$ cat src/rtl/hp_unpack.sv
// Half-precision operand unpacker: splits a classified operand into sign,
// unbiased exponent and explicit-hidden-bit significand, normalising subnormals.
module hp_unpack #(
  parameter int unsigned NEXP = 5,
  parameter int unsigned NSIG = 10
) (
  input  logic                 clk,
  input  logic                 rst,
  input  logic                 in_valid,
  output logic                 in_ready,
  input  logic [NEXP+NSIG:0]   f,
  input  logic                 snan,
  input  logic                 qnan,
  input  logic                 infinity,
  input  logic                 zero,
  input  logic                 subnormal,
  input  logic                 normal,
  output logic                 out_valid,
  input  logic                 out_ready,
  output logic                 out_sign,
  output logic [NEXP:0]        out_exp,
  output logic [NSIG:0]        out_sig,
  output logic [5:0]           out_class,
  output logic                 out_err
);

  localparam int unsigned FW   = NEXP + NSIG + 1;
  localparam int unsigned EW   = NEXP + 1;
  localparam int unsigned SW   = NSIG + 1;
  localparam int unsigned BIAS = (1 << (NEXP - 1)) - 1;

  localparam logic [1:0] IDLE = 2'd0;
  localparam logic [1:0] NORM = 2'd1;
  localparam logic [1:0] HOLD = 2'd2;

  logic [1:0]    state, state_nxt;
  logic          valid_nxt, sign_nxt, err_nxt;
  logic [EW-1:0] exp_nxt;
  logic [SW-1:0] sig_nxt, sig_shl;
  logic [5:0]    cls, cls_nxt;
  logic          cls_onehot;

  assign cls        = {snan, qnan, infinity, zero, subnormal, normal};
  assign cls_onehot = $onehot(cls);
  assign sig_shl    = {out_sig[SW-2:0], 1'b0};
  assign in_ready   = (state == IDLE) & ~rst;

  // Next-state and next-output logic
  always_comb begin
    state_nxt = state;
    sign_nxt  = out_sign;
    exp_nxt   = out_exp;
    sig_nxt   = out_sig;
    cls_nxt   = out_class;
    err_nxt   = out_err;
    case (state)
      IDLE: begin
        if (in_valid) begin
          state_nxt = HOLD;
          sign_nxt  = f[FW-1];
          cls_nxt   = cls;
          err_nxt   = ~cls_onehot;
          if (!cls_onehot) begin
            exp_nxt = '0;
            sig_nxt = '0;
          end else if (normal) begin
            exp_nxt = EW'(f[FW-2:NSIG]) - EW'(BIAS);
            sig_nxt = {1'b1, f[NSIG-1:0]};
          end else if (zero) begin
            exp_nxt = '0;
            sig_nxt = '0;
          end else if (infinity) begin
            exp_nxt = EW'(1 << (NEXP - 1));
            sig_nxt = {1'b1, {NSIG{1'b0}}};
          end else if (snan || qnan) begin
            exp_nxt = EW'(1 << (NEXP - 1));
            sig_nxt = {1'b1, f[NSIG-1:0]};
          end else begin
            state_nxt = NORM;
            exp_nxt   = EW'(1) - EW'(BIAS);
            sig_nxt   = {1'b0, f[NSIG-1:0]};
          end
        end
      end
      NORM: begin
        sig_nxt = sig_shl;
        exp_nxt = out_exp - EW'(1);
        // A zero fraction flagged subnormal would never normalise; bail out.
        if (sig_shl[SW-1] || (sig_shl == '0)) state_nxt = HOLD;
      end
      HOLD: begin
        if (out_ready) state_nxt = IDLE;
      end
      default: state_nxt = IDLE;
    endcase
    valid_nxt = (state_nxt == HOLD);
  end

  // State and output registers
  always_ff @(posedge clk or posedge rst) begin
    if (rst) begin
      state     <= IDLE;
      out_valid <= 1'b0;
      out_sign  <= 1'b0;
      out_exp   <= '0;
      out_sig   <= '0;
      out_class <= '0;
      out_err   <= 1'b0;
    end else begin
      state     <= state_nxt;
      out_valid <= valid_nxt;
      out_sign  <= sign_nxt;
      out_exp   <= exp_nxt;
      out_sig   <= sig_nxt;
      out_class <= cls_nxt;
      out_err   <= err_nxt;
    end
  end

endmodule

$ cat config.mk
export PLATFORM = asap7
export DESIGN_NAME = hp_unpack
export DESIGN_NICKNAME = d
export VERILOG_FILES = /design/src/rtl/hp_unpack.sv
export SDC_FILE = /design/constraint.sdc
export NUM_CORES = 1
export LEC_CHECK = 0
export ABC_AREA = 1
export BUFFER_PORTS_ARGS = -buffer_cell BUFx2_ASAP7_75t_R
export CAP_MARGIN = 20
export CORE_MARGIN = 2
export CORE_UTILIZATION = 54
export CORNER = WC
export CTS_BUF_LIST = BUFx8_ASAP7_75t_R BUFx16f_ASAP7_75t_R
export CTS_CLUSTER_SIZE = 12
export DETAILED_ROUTE_END_ITERATION = 8
export GPL_ROUTABILITY_DRIVEN = 0
export PLACE_DENSITY = 0.82
export REMOVE_ABC_BUFFERS = 1
export SLEW_MARGIN = 20
export SYNTH_ARGS = -nofsm -noshare
export SYNTH_HDL_FRONTEND = slang
export SYNTH_SLANG_ARGS = --single-unit
$ cat constraint.sdc
# times in ps, capacitances in fF
create_clock -name clk -period 485 [get_ports clk]
set_clock_uncertainty 20 [all_clocks]
set_input_delay 0 -clock clk [delete_from_list [all_inputs] [get_ports clk]]
set_output_delay 0 -clock clk [all_outputs]
set_load 0.5 [all_outputs]
==> results of run 1 <==
==> layout make-up <==
class | instances | area (um2)
Multi-Input combinational cell | 128 | 13.9
Fill cell | 234 | 9.78
Sequential cell | 27 | 10.2
Clock inverter | 1 | 0.0437
Clock buffer | 3 | 0.525
Inverter | 43 | 1.94
Tap cell | 50 | 1.46
Timing Repair Buffer | 109 | 7.96
Tie cell | 27 | 1.18
==> power by group <==
part	switching (uW)	total [uW]	internal (uW)
clock	15.6	32.5	16.9
combinational	28.9	57.1	27.9
sequential	4.34	48.2	43.8
total	48.9	138	88.5
==> worst paths after layout <==
check	start	to	slack (ps)	cells past startpoint
worst max-delay path	out_valid	out_sig[4]	70	7
worst min-delay path	f[2]	out_sig[2]	-0.2	5
worst max register to register	out_valid	out_sig[4]	70	7
worst min register to register	out_sig[0]	out_sig[0]	67	1
max in group asynchronous	rst	out_sig[0]	390	4
min in group asynchronous	rst	out_class[3]	12	4
==> critical path: stages, from the launching register on <==
cell and delay [ps]:
DFFASRHQNx1 105, INVx3 27, AO21x1 43, INVx1 32, BUFx2 74, NAND2x1 25
BUFx2 37, OAI21x1 17
==> state kept, by name, summed over array words and instances, names as in the netlist <==
| signal | flops |
|---|---|
| out_err | 1 |
| out_sign | 1 |
| out_valid | 1 |
| out_sig | 11 |
| state | 1 |
| out_class | 6 |
| out_exp | 6 |
==> routing by layer <==
layer | share of wire | vias up
M7 | 0 | -
M6 | 0 | 0
M5 | 0.053 | 2
M4 | 0.087 | 32
M3 | 0.49 | 125
M2 | 0.37 | 1154
M1 | - | 891
==> placed cells by master, fill, tap and decap left out, drive strengths merged <==
master     instances
AND2               3
AND3               4
AO21              13
AOI21              7
AOI22             13
BUF              112
DFFASRHQN         27
INV               44
MAJ                1
NAND2             30
NAND3              5
NOR2              18
NOR3               1
OA21               2
OAI21             18
OAI22              2
OR2                2
OR3                1
OR4                3
TIEHI             27
XOR2               5
==> metrics by stage <==
| stage | instance area, um2 | cells | utilization |
|---|---|---|---|
| finish | 37.2 | 388 | 0.792 |
| CTS | 37.2 | 388 | 0.792 |
| global route | 37.2 | 388 | 0.792 |
| detailed placement | 32.8 | 331 | 0.698 |
| floorplan | 27.2 | 225 | - |
| global placement | 32.8 | 331 | 0.698 |
==> cells by family (layout without fill, tap and decap cells) <==
family                     count (synthesis)  count (layout)
xor gates and xnor gates                   5               5
and+or+nand+nor                           67              67
other                                      1              27
DFF                                       27              27
adders and majority gates                  1               1
AOI/OAI and AO/OA                         55              55
buffers and inverters                     50             156
==> impl_metrics.tcl, run 1 <==
set metrics [dict create \
    grt_max_degree 29 \
    power.leakage_uw 0.374 \
    portBuffers 52 \
    use_m3 0.133 \
    yosys.area_share.simple 0.243 \
    dieArea_um2 122 \
    grt_use_m4 0.0173 \
    rsz0062_at_grt "false" \
    synth_top_area_share 0.382 \
    synth_area_per_cell_um2 0.130 \
    hold_viol_final 1 \
    fp-row-count 25 \
    setup_ws_ps 70.3 \
    numCtsBuffers 3 \
    yosys.area.top_type "DFFASRHQNx1" \
    drc 0 \
    fin_crit_sh 0.855 \
    max_freq_mhz 2410 \
    powerDensity_mw_per_mm2 3700 \
    synth-async-reset-ratio 1.00 \
    synth_comb_area_leader "simple AND/OR/NAND/NOR gates" \
    violations "hold timing" \
    setup_viol_count_final 0 \
    cts.sinks 27 \
    cp_max_fo 11 \
    seq_area_frac_synth 0.382 \
    synth_xor_area_frac 0.0300 \
    die_w_um 11.0 \
    synthAdderAreaFrac 0.00490 \
    synth_cells 206 \
    final_nets 365 \
    min_path_type "in2reg" \
    status "finished, violations left" \
    relSlewSlack 0.403 \
    whs_ps -0.174 \
    ys_types 27 \
    cts.path.max_buffers 2 \
    synth_compound_area_frac 0.241 \
    clk_pin_slew_ps 27 \
    syn2layout_area_growth_pct 39.1 \
    grt.busiest_layer "M2" \
    dr_wl_m3_um 306 \
    overflow 0 \
    synth_common_cells "INVx1 (41), NAND2x1 (29), DFFASRHQNx1 (27)" \
    ys_ff_latch 27 \
    synth_area_um2 26.8 \
    h-tree-depth 1 \
    hold_buffers 53 \
    initial_utilization 0.569 \
    yosys-top-cells-area "DFFASRHQNx1 (38%), NAND2x1 (9.5%), OAI21x1 (7.8%), AOI22x1 (7.1%), INVx1 (6.7%)" \
    yosysWarnings 1 \
    firstDrtPassIters 4 \
    max-cap-violations 0 \
    m2_length_um 227 \
    m2_usage 0.133 \
    die_h_um 11.0 \
    wl_per_cell_um 1.60 \
    min_period_ps 415 \
    drt_wl_total_um 621 \
    arrival_ps 429 \
    worstPathRequired_ps 500 \
    via_per_inst 5.68 \
    start_kind "flip-flop" \
    tns_ps 0 \
    end_kind "flip-flop" \
    wl_m4_um 54 \
    grt_pass1_vias 2202 \
    drtIter0Drc 55 \
    synth_ff_type "DFFASRHQNx1" \
    diodes 0 \
    yosysMostFrequentCell "INVx1" \
    cts_resized 0 \
    cts_root_buffer "BUFx8" \
    place_ws_ps 97.7 \
    insertion_delay_ps 66 \
    drive_gt1_frac 0.388 \
    slew_violations 0 \
    coreArea_um2 47.0 \
    cts_tree "done" \
    hpwl_um 443 \
    critPathKind "reg2reg" \
    ir_worst_vdd_v 0.00136 \
    p_total_uw 138 \
    grt_pass1_wl_um 1040 \
    dr_total_vias 2204 \
    final_antenna_net_count 0 \
    track_usage 0.0633 \
    tightest_slew_ps 191 \
    pin_count 53 \
    postCtsSetupRepairBufs 0 \
]
(Power assumes the default switching activity.)
==> run 2: changes to the inputs <==
Settings changed: GPL_TIMING_DRIVEN set to 0, REMOVE_ABC_BUFFERS 1 to not set.
==> run 2 against run 1 <==
Against the previous run: utilization grew 1.9 points; total power grew 1.3%; the run still ends with hold timing unresolved; worst hold slack lost 0.26 ps; combinational power grew 2%; non-clock buffer count grew 8; final cell count grew 2.1%; clock power is essentially flat; maximum frequency shrank 4.7%; sequential power is essentially flat; cell area grew 2.3%; die area is the same; clock-buffer cell count is the same.
==> impl_metrics.tcl, run 2 (synthesis results as in run 1) <==
set metrics [dict create \
    drt_wl_total_um 632 \
    grt_pass1_vias 2226 \
    h-tree-depth 1 \
    track_usage 0.0655 \
    max_freq_mhz 2300 \
    hpwl_um 450 \
    diodes 0 \
    cp_max_fo 10 \
    largest_reg_flops 11 \
    wl_per_cell_um 1.60 \
    path_cells "INVx3, AO21x1, BUFx4f, INVx1, BUFx4f, NAND2x1, BUFx2, OAI21x1" \
    placedCellCount 334 \
    fin_crit_sh 0.897 \
    final_nets 373 \
    crit_buf_inv 5 \
    cts_tree "done" \
    worstPathRequired_ps 501 \
    dr_total_vias 2329 \
    reg.largest.list "out_sig: 11 flops, out_class: 6 flops, out_exp: 6 flops" \
    critPathMostFrequentCell "BUFx4f" \
    cts.path.max_buffers 2 \
    die_w_um 11.0 \
    grt_pass1_wl_um 1070 \
    cts_resized 0 \
    fin_cells 396 \
    fp-row-count 25 \
    slowest_stage "DFFASRHQNx1" \
    overflow 0 \
    drtIter0Drc 45 \
    initial_utilization 0.569 \
    syn2layout_area_growth_pct 42.4 \
    critPathKind "reg2reg" \
    postCtsSetupRepairBufs 0 \
    drc 0 \
    insertion_delay_ps 66 \
    final_antenna_net_count 0 \
    wl_m4_um 65 \
    status "finished, violations left" \
    mostFrequentLayoutCells "BUFx2 (113), INVx1 (40), NAND2x1 (29)" \
    ir_worst_vdd_v 0.00141 \
    p_total_uw 140 \
    nFillCells 240 \
    cp_top_family "buffers and inverters" \
    clk_pin_slew_ps 27 \
    tightest_slew_ps 97.7 \
    hold_viol_final 1 \
    numCtsBuffers 3 \
    grt_max_degree 17 \
    portBuffers 51 \
    drive_gt1_frac 0.405 \
    layout_commonest_cell "BUFx2" \
    regMostFlops "out_sig" \
    setup_viol_count_final 0 \
    arrival_ps 451 \
    dieArea_um2 122 \
    cts.sinks 27 \
    slew_violations 0 \
    pin_count 53 \
    start_kind "flip-flop" \
    powerDensity_mw_per_mm2 3660 \
    violations "hold timing" \
    via_per_inst 5.88 \
    cts_root_buffer "BUFx8" \
    whs_ps -0.432 \
    m2_length_um 219 \
    rsz0062_at_grt "false" \
    coreArea_um2 47.0 \
    end_kind "flip-flop" \
    min_path_type "in2reg" \
    die_h_um 11.0 \
    max_stage_delay_ps 105 \
    tns_ps 0 \
    power.leakage_uw 0.390 \
    hold_buffers 58 \
    dr_wl_m3_um 323 \
    min_period_ps 435 \
    relSlewSlack 0.695 \
    firstDrtPassIters 3 \
    max-cap-violations 0 \
]
==> run 2: changes by cell type in the layout (fill, tap and decap cells not counted), sizes merged <==
cell | previous run | this run
BUF | 112 | 120
==> run 2: power breakdown <==
part	total, uW	internal (uW)	switching (uW)
combinational	58.5	29.0	29.1
clock	32.8	17.0	15.9
sequential	48.3	43.8	4.43
total	140	89.8	49.4
==> run 2: worst paths after layout <==
path	slack (ps)	from	depth (start not counted)	end
setup / recovery	50	out_valid	8	out_sig[3]
hold / removal	-0.4	f[7]	5	out_sig[7]
setup reg to reg	50	out_valid	8	out_sig[3]
hold reg to reg	66	out_sig[0]	1	out_sig[0]
max in group asynchronous	402	rst	5	out_err
min in group asynchronous	8	rst	5	out_exp[3]
==> run 2: area by class of cell <==
type	instances	area, um2	share of cell area
timing repair buffer	110	8.15	0.214
sequential	27	10.2	0.269
clock buffer	3	0.525	0.0138
tap	50	1.46	0.0383
inverter	43	1.94	0.0509
clock inverter	1	0.0583	0.00153
multi-input combinational	128	13.9	0.365
tie	27	1.18	0.0310
buffer	7	0.671	0.0176
==> run 2: routing by layer <==
metal | share of wire | GRT usage | vias up
M5 | 0.038 | 0.0148 | 0
M1 | - | - | 907
M6 | 0 | 0 | 0
M2 | 0.35 | 0.133 | 1236
M3 | 0.51 | 0.142 | 158
M4 | 0.10 | 0.0251 | 28
M7 | 0 | 0 | -
==> run 2: metrics by stage <==
stage	utilization	instance area (um2)	setup WS, ps
finish	0.811	38.1	49.8
global route	0.811	38.1	38.1
CTS	0.811	38.1	56.0
detailed placement	0.708	33.3	70.2
global placement	0.704	33.1	76.9
floorplan	-	27.9	105
==> run 2: worst min-delay path, cell delays in order <==
cell and delay [ps]:
BUFx2 23, BUFx2 26, BUFx2 27, NAND2x1 18
OAI21x1 14
==> run 3: changes to the inputs <==
Settings changed: BUFFER_PORTS_ARGS -buffer_cell BUFx2_ASAP7_75t_R to not set, CORE_UTILIZATION 54 to 55, DONT_BUFFER_PORTS set to 1, PLACE_DENSITY 0.82 to 0.73.
==> run 3 against run 2 <==
Against the previous run: the flow still finishes with violations (hold timing); non-clock buffer count down 18; first-iteration DRC count unchanged; worst hold slack better by 0.35 ps; register-to-register slack worse by 28 ps; global-route usage down 0.14 points; cell area down 3.6%; wire length down 1.1%; combinational power down 7.5%; maximum frequency down 6.1%; total power down 3.5%; largest cell class unchanged; highest routed layer unchanged.
==> impl_metrics.tcl, run 3 (synthesis results as in run 1) <==
set metrics [dict create \
    syn2layout_area_growth_pct 37.2 \
    fin_crit_sh 0.956 \
    end_kind "flip-flop" \
    max_stage_delay_ps 122 \
    clk_pin_slew_ps 27 \
    diodes 0 \
    cts_resized 0 \
    cts.path.max_buffers 2 \
    reg2regPathDepth 8 \
    max_freq_mhz 2160 \
    cts.sinks 27 \
    power.switching_uw 47.9 \
    ir_worst_vdd_v 0.00134 \
    h-tree-depth 1 \
    min_from "snan" \
    die_w_um 11.0 \
    numCtsBuffers 3 \
    power.leakage_uw 0.371 \
    drt_wl_total_um 625 \
    critPathKind "reg2reg" \
    tns_ps 0 \
    rsz0062_at_grt "false" \
    grt_max_degree 17 \
    drive_gt1_frac 0.369 \
    mostFrequentLayoutCells "BUFx2 (95), INVx1 (41), NAND2x1 (29)" \
    path_cells "AO21x1, BUFx4f, INVx1, BUFx4f, NAND2x1, BUFx2, OAI21x1, BUFx2" \
    placedCellCount 283 \
    regMostFlops "out_sig" \
    powerDensity_mw_per_mm2 3670 \
    layout_commonest_cell "BUFx2" \
    min_period_ps 463 \
    cts_tree "done" \
    track_usage 0.0641 \
    comb_power_share 0.401 \
    slew_violations 0 \
    tightest_slew_ps 115 \
    largest_reg_flops 11 \
    fin_cells 378 \
    via_per_inst 5.91 \
    setup_ws_ps 21.5 \
    reg2reg_from "state[0]" \
    clkPwrFrac 0.241 \
    hpwl_um 443 \
    timing.rr.end "out_sig[2]" \
    worstPathRequired_ps 502 \
    drc 0 \
    dieArea_um2 120 \
    drtIter0Drc 45 \
    grt_pass1_vias 2161 \
    slowest_stage "DFFASRHQNx1" \
    place_ws_ps 65.2 \
    wl_per_cell_um 1.65 \
    min_path_type "in2reg" \
    hold_viol_final 1 \
    arrival_ps 481 \
    r2r_setup_slack_ps 22 \
    worst_hold_path.endpoint "out_sig[10]" \
    status "finished, violations left" \
    max-cap-violations 0 \
    reg.largest.list "out_sig: 11 flops, out_class: 6 flops, out_exp: 6 flops" \
    fin_util 0.787 \
    pin_count 53 \
    die_h_um 11.0 \
    whs_ps -0.0850 \
    cts_root_buffer "BUFx8" \
    final_nets 355 \
    firstDrtPassIters 3 \
    postCtsSetupRepairBufs 0 \
    setup_viol_count_final 0 \
    p_int_uw 86.5 \
    insertion_delay_ps 66 \
    crit_start "state[0]" \
    nFillCells 247 \
    hold_buffers 91 \
    initial_utilization 0.574 \
    switching_share 0.356 \
    relSlewSlack 0.641 \
    overflow 0 \
    coreArea_um2 46.7 \
    grt_pass1_wl_um 1030 \
    cp_max_fo 10 \
    violations "hold timing" \
    p_total_uw 135 \
    start_kind "flip-flop" \
    hold_depth 5 \
    portBuffers 0 \
    seq_power_share 0.358 \
    dr_total_vias 2234 \
    final_antenna_net_count 0 \
    fp-row-count 25 \
]
[run 3: layout make-up]
type / count / area, um2 / area share
Timing Repair Buffer: 92 / 6.78 / 0.185
Clock buffer: 3 / 0.525 / 0.0143
Buffer: 7 / 0.671 / 0.0183
Clock inverter: 1 / 0.0437 / 0.00119
Multi-Input combinational cell: 128 / 13.9 / 0.378
Tap cell: 50 / 1.46 / 0.0397
Tie cell: 27 / 1.18 / 0.0322
Sequential cell: 27 / 10.2 / 0.279
Inverter: 43 / 1.94 / 0.0528
[run 3: worst max-delay path, delay by kind of cell, from the launching register on]
kind	cells	cell delay [ps]
compound gates	2	64
buf+inv	5	207
flops	1	122
simple gates	1	19
[run 3: worst max-delay path by stage]
stage                      end  slack [ps]
finish              out_sig[2]          22
global route        out_sig[4]          10
CTS                 out_sig[3]          27
detailed placement  out_sig[0]          65
global placement    out_sig[0]          71
floorplan           out_sig[1]         105
[run 3: power groups by stage]
stage | combinational (uW) | sequential [uW] | clock [uW]
6_report | 54.1 | 48.2 | 32.5
3_3_place_gp | 40.6 | 49.0 | 0
4_1_cts | 53.9 | 48.2 | 32.9
3_5_place_dp | 41.0 | 49.0 | 0
5_1_grt | 57.2 | 48.5 | 34.4
2_1_floorplan | 36.5 | 48.5 | 0
[run 3: through the flow]
stage	area [um2]	hold WS (ps)
after floorplan	27.9	-28.0
after global placement	29.4	-26.4
after detailed placement	29.5	-26.2
after CTS	36.7	0.977
after global routing	36.7	3.20
final	36.7	-0.0850
[run 3: layer usage]
metal	global-route usage	wire, um	up-vias
M2	0.121	196	1188
M7	0	0	-
M4	0.0318	84	30
M6	0	0	0
M3	0.141	322	145
M5	0.0159	23	0
M1	-	-	871
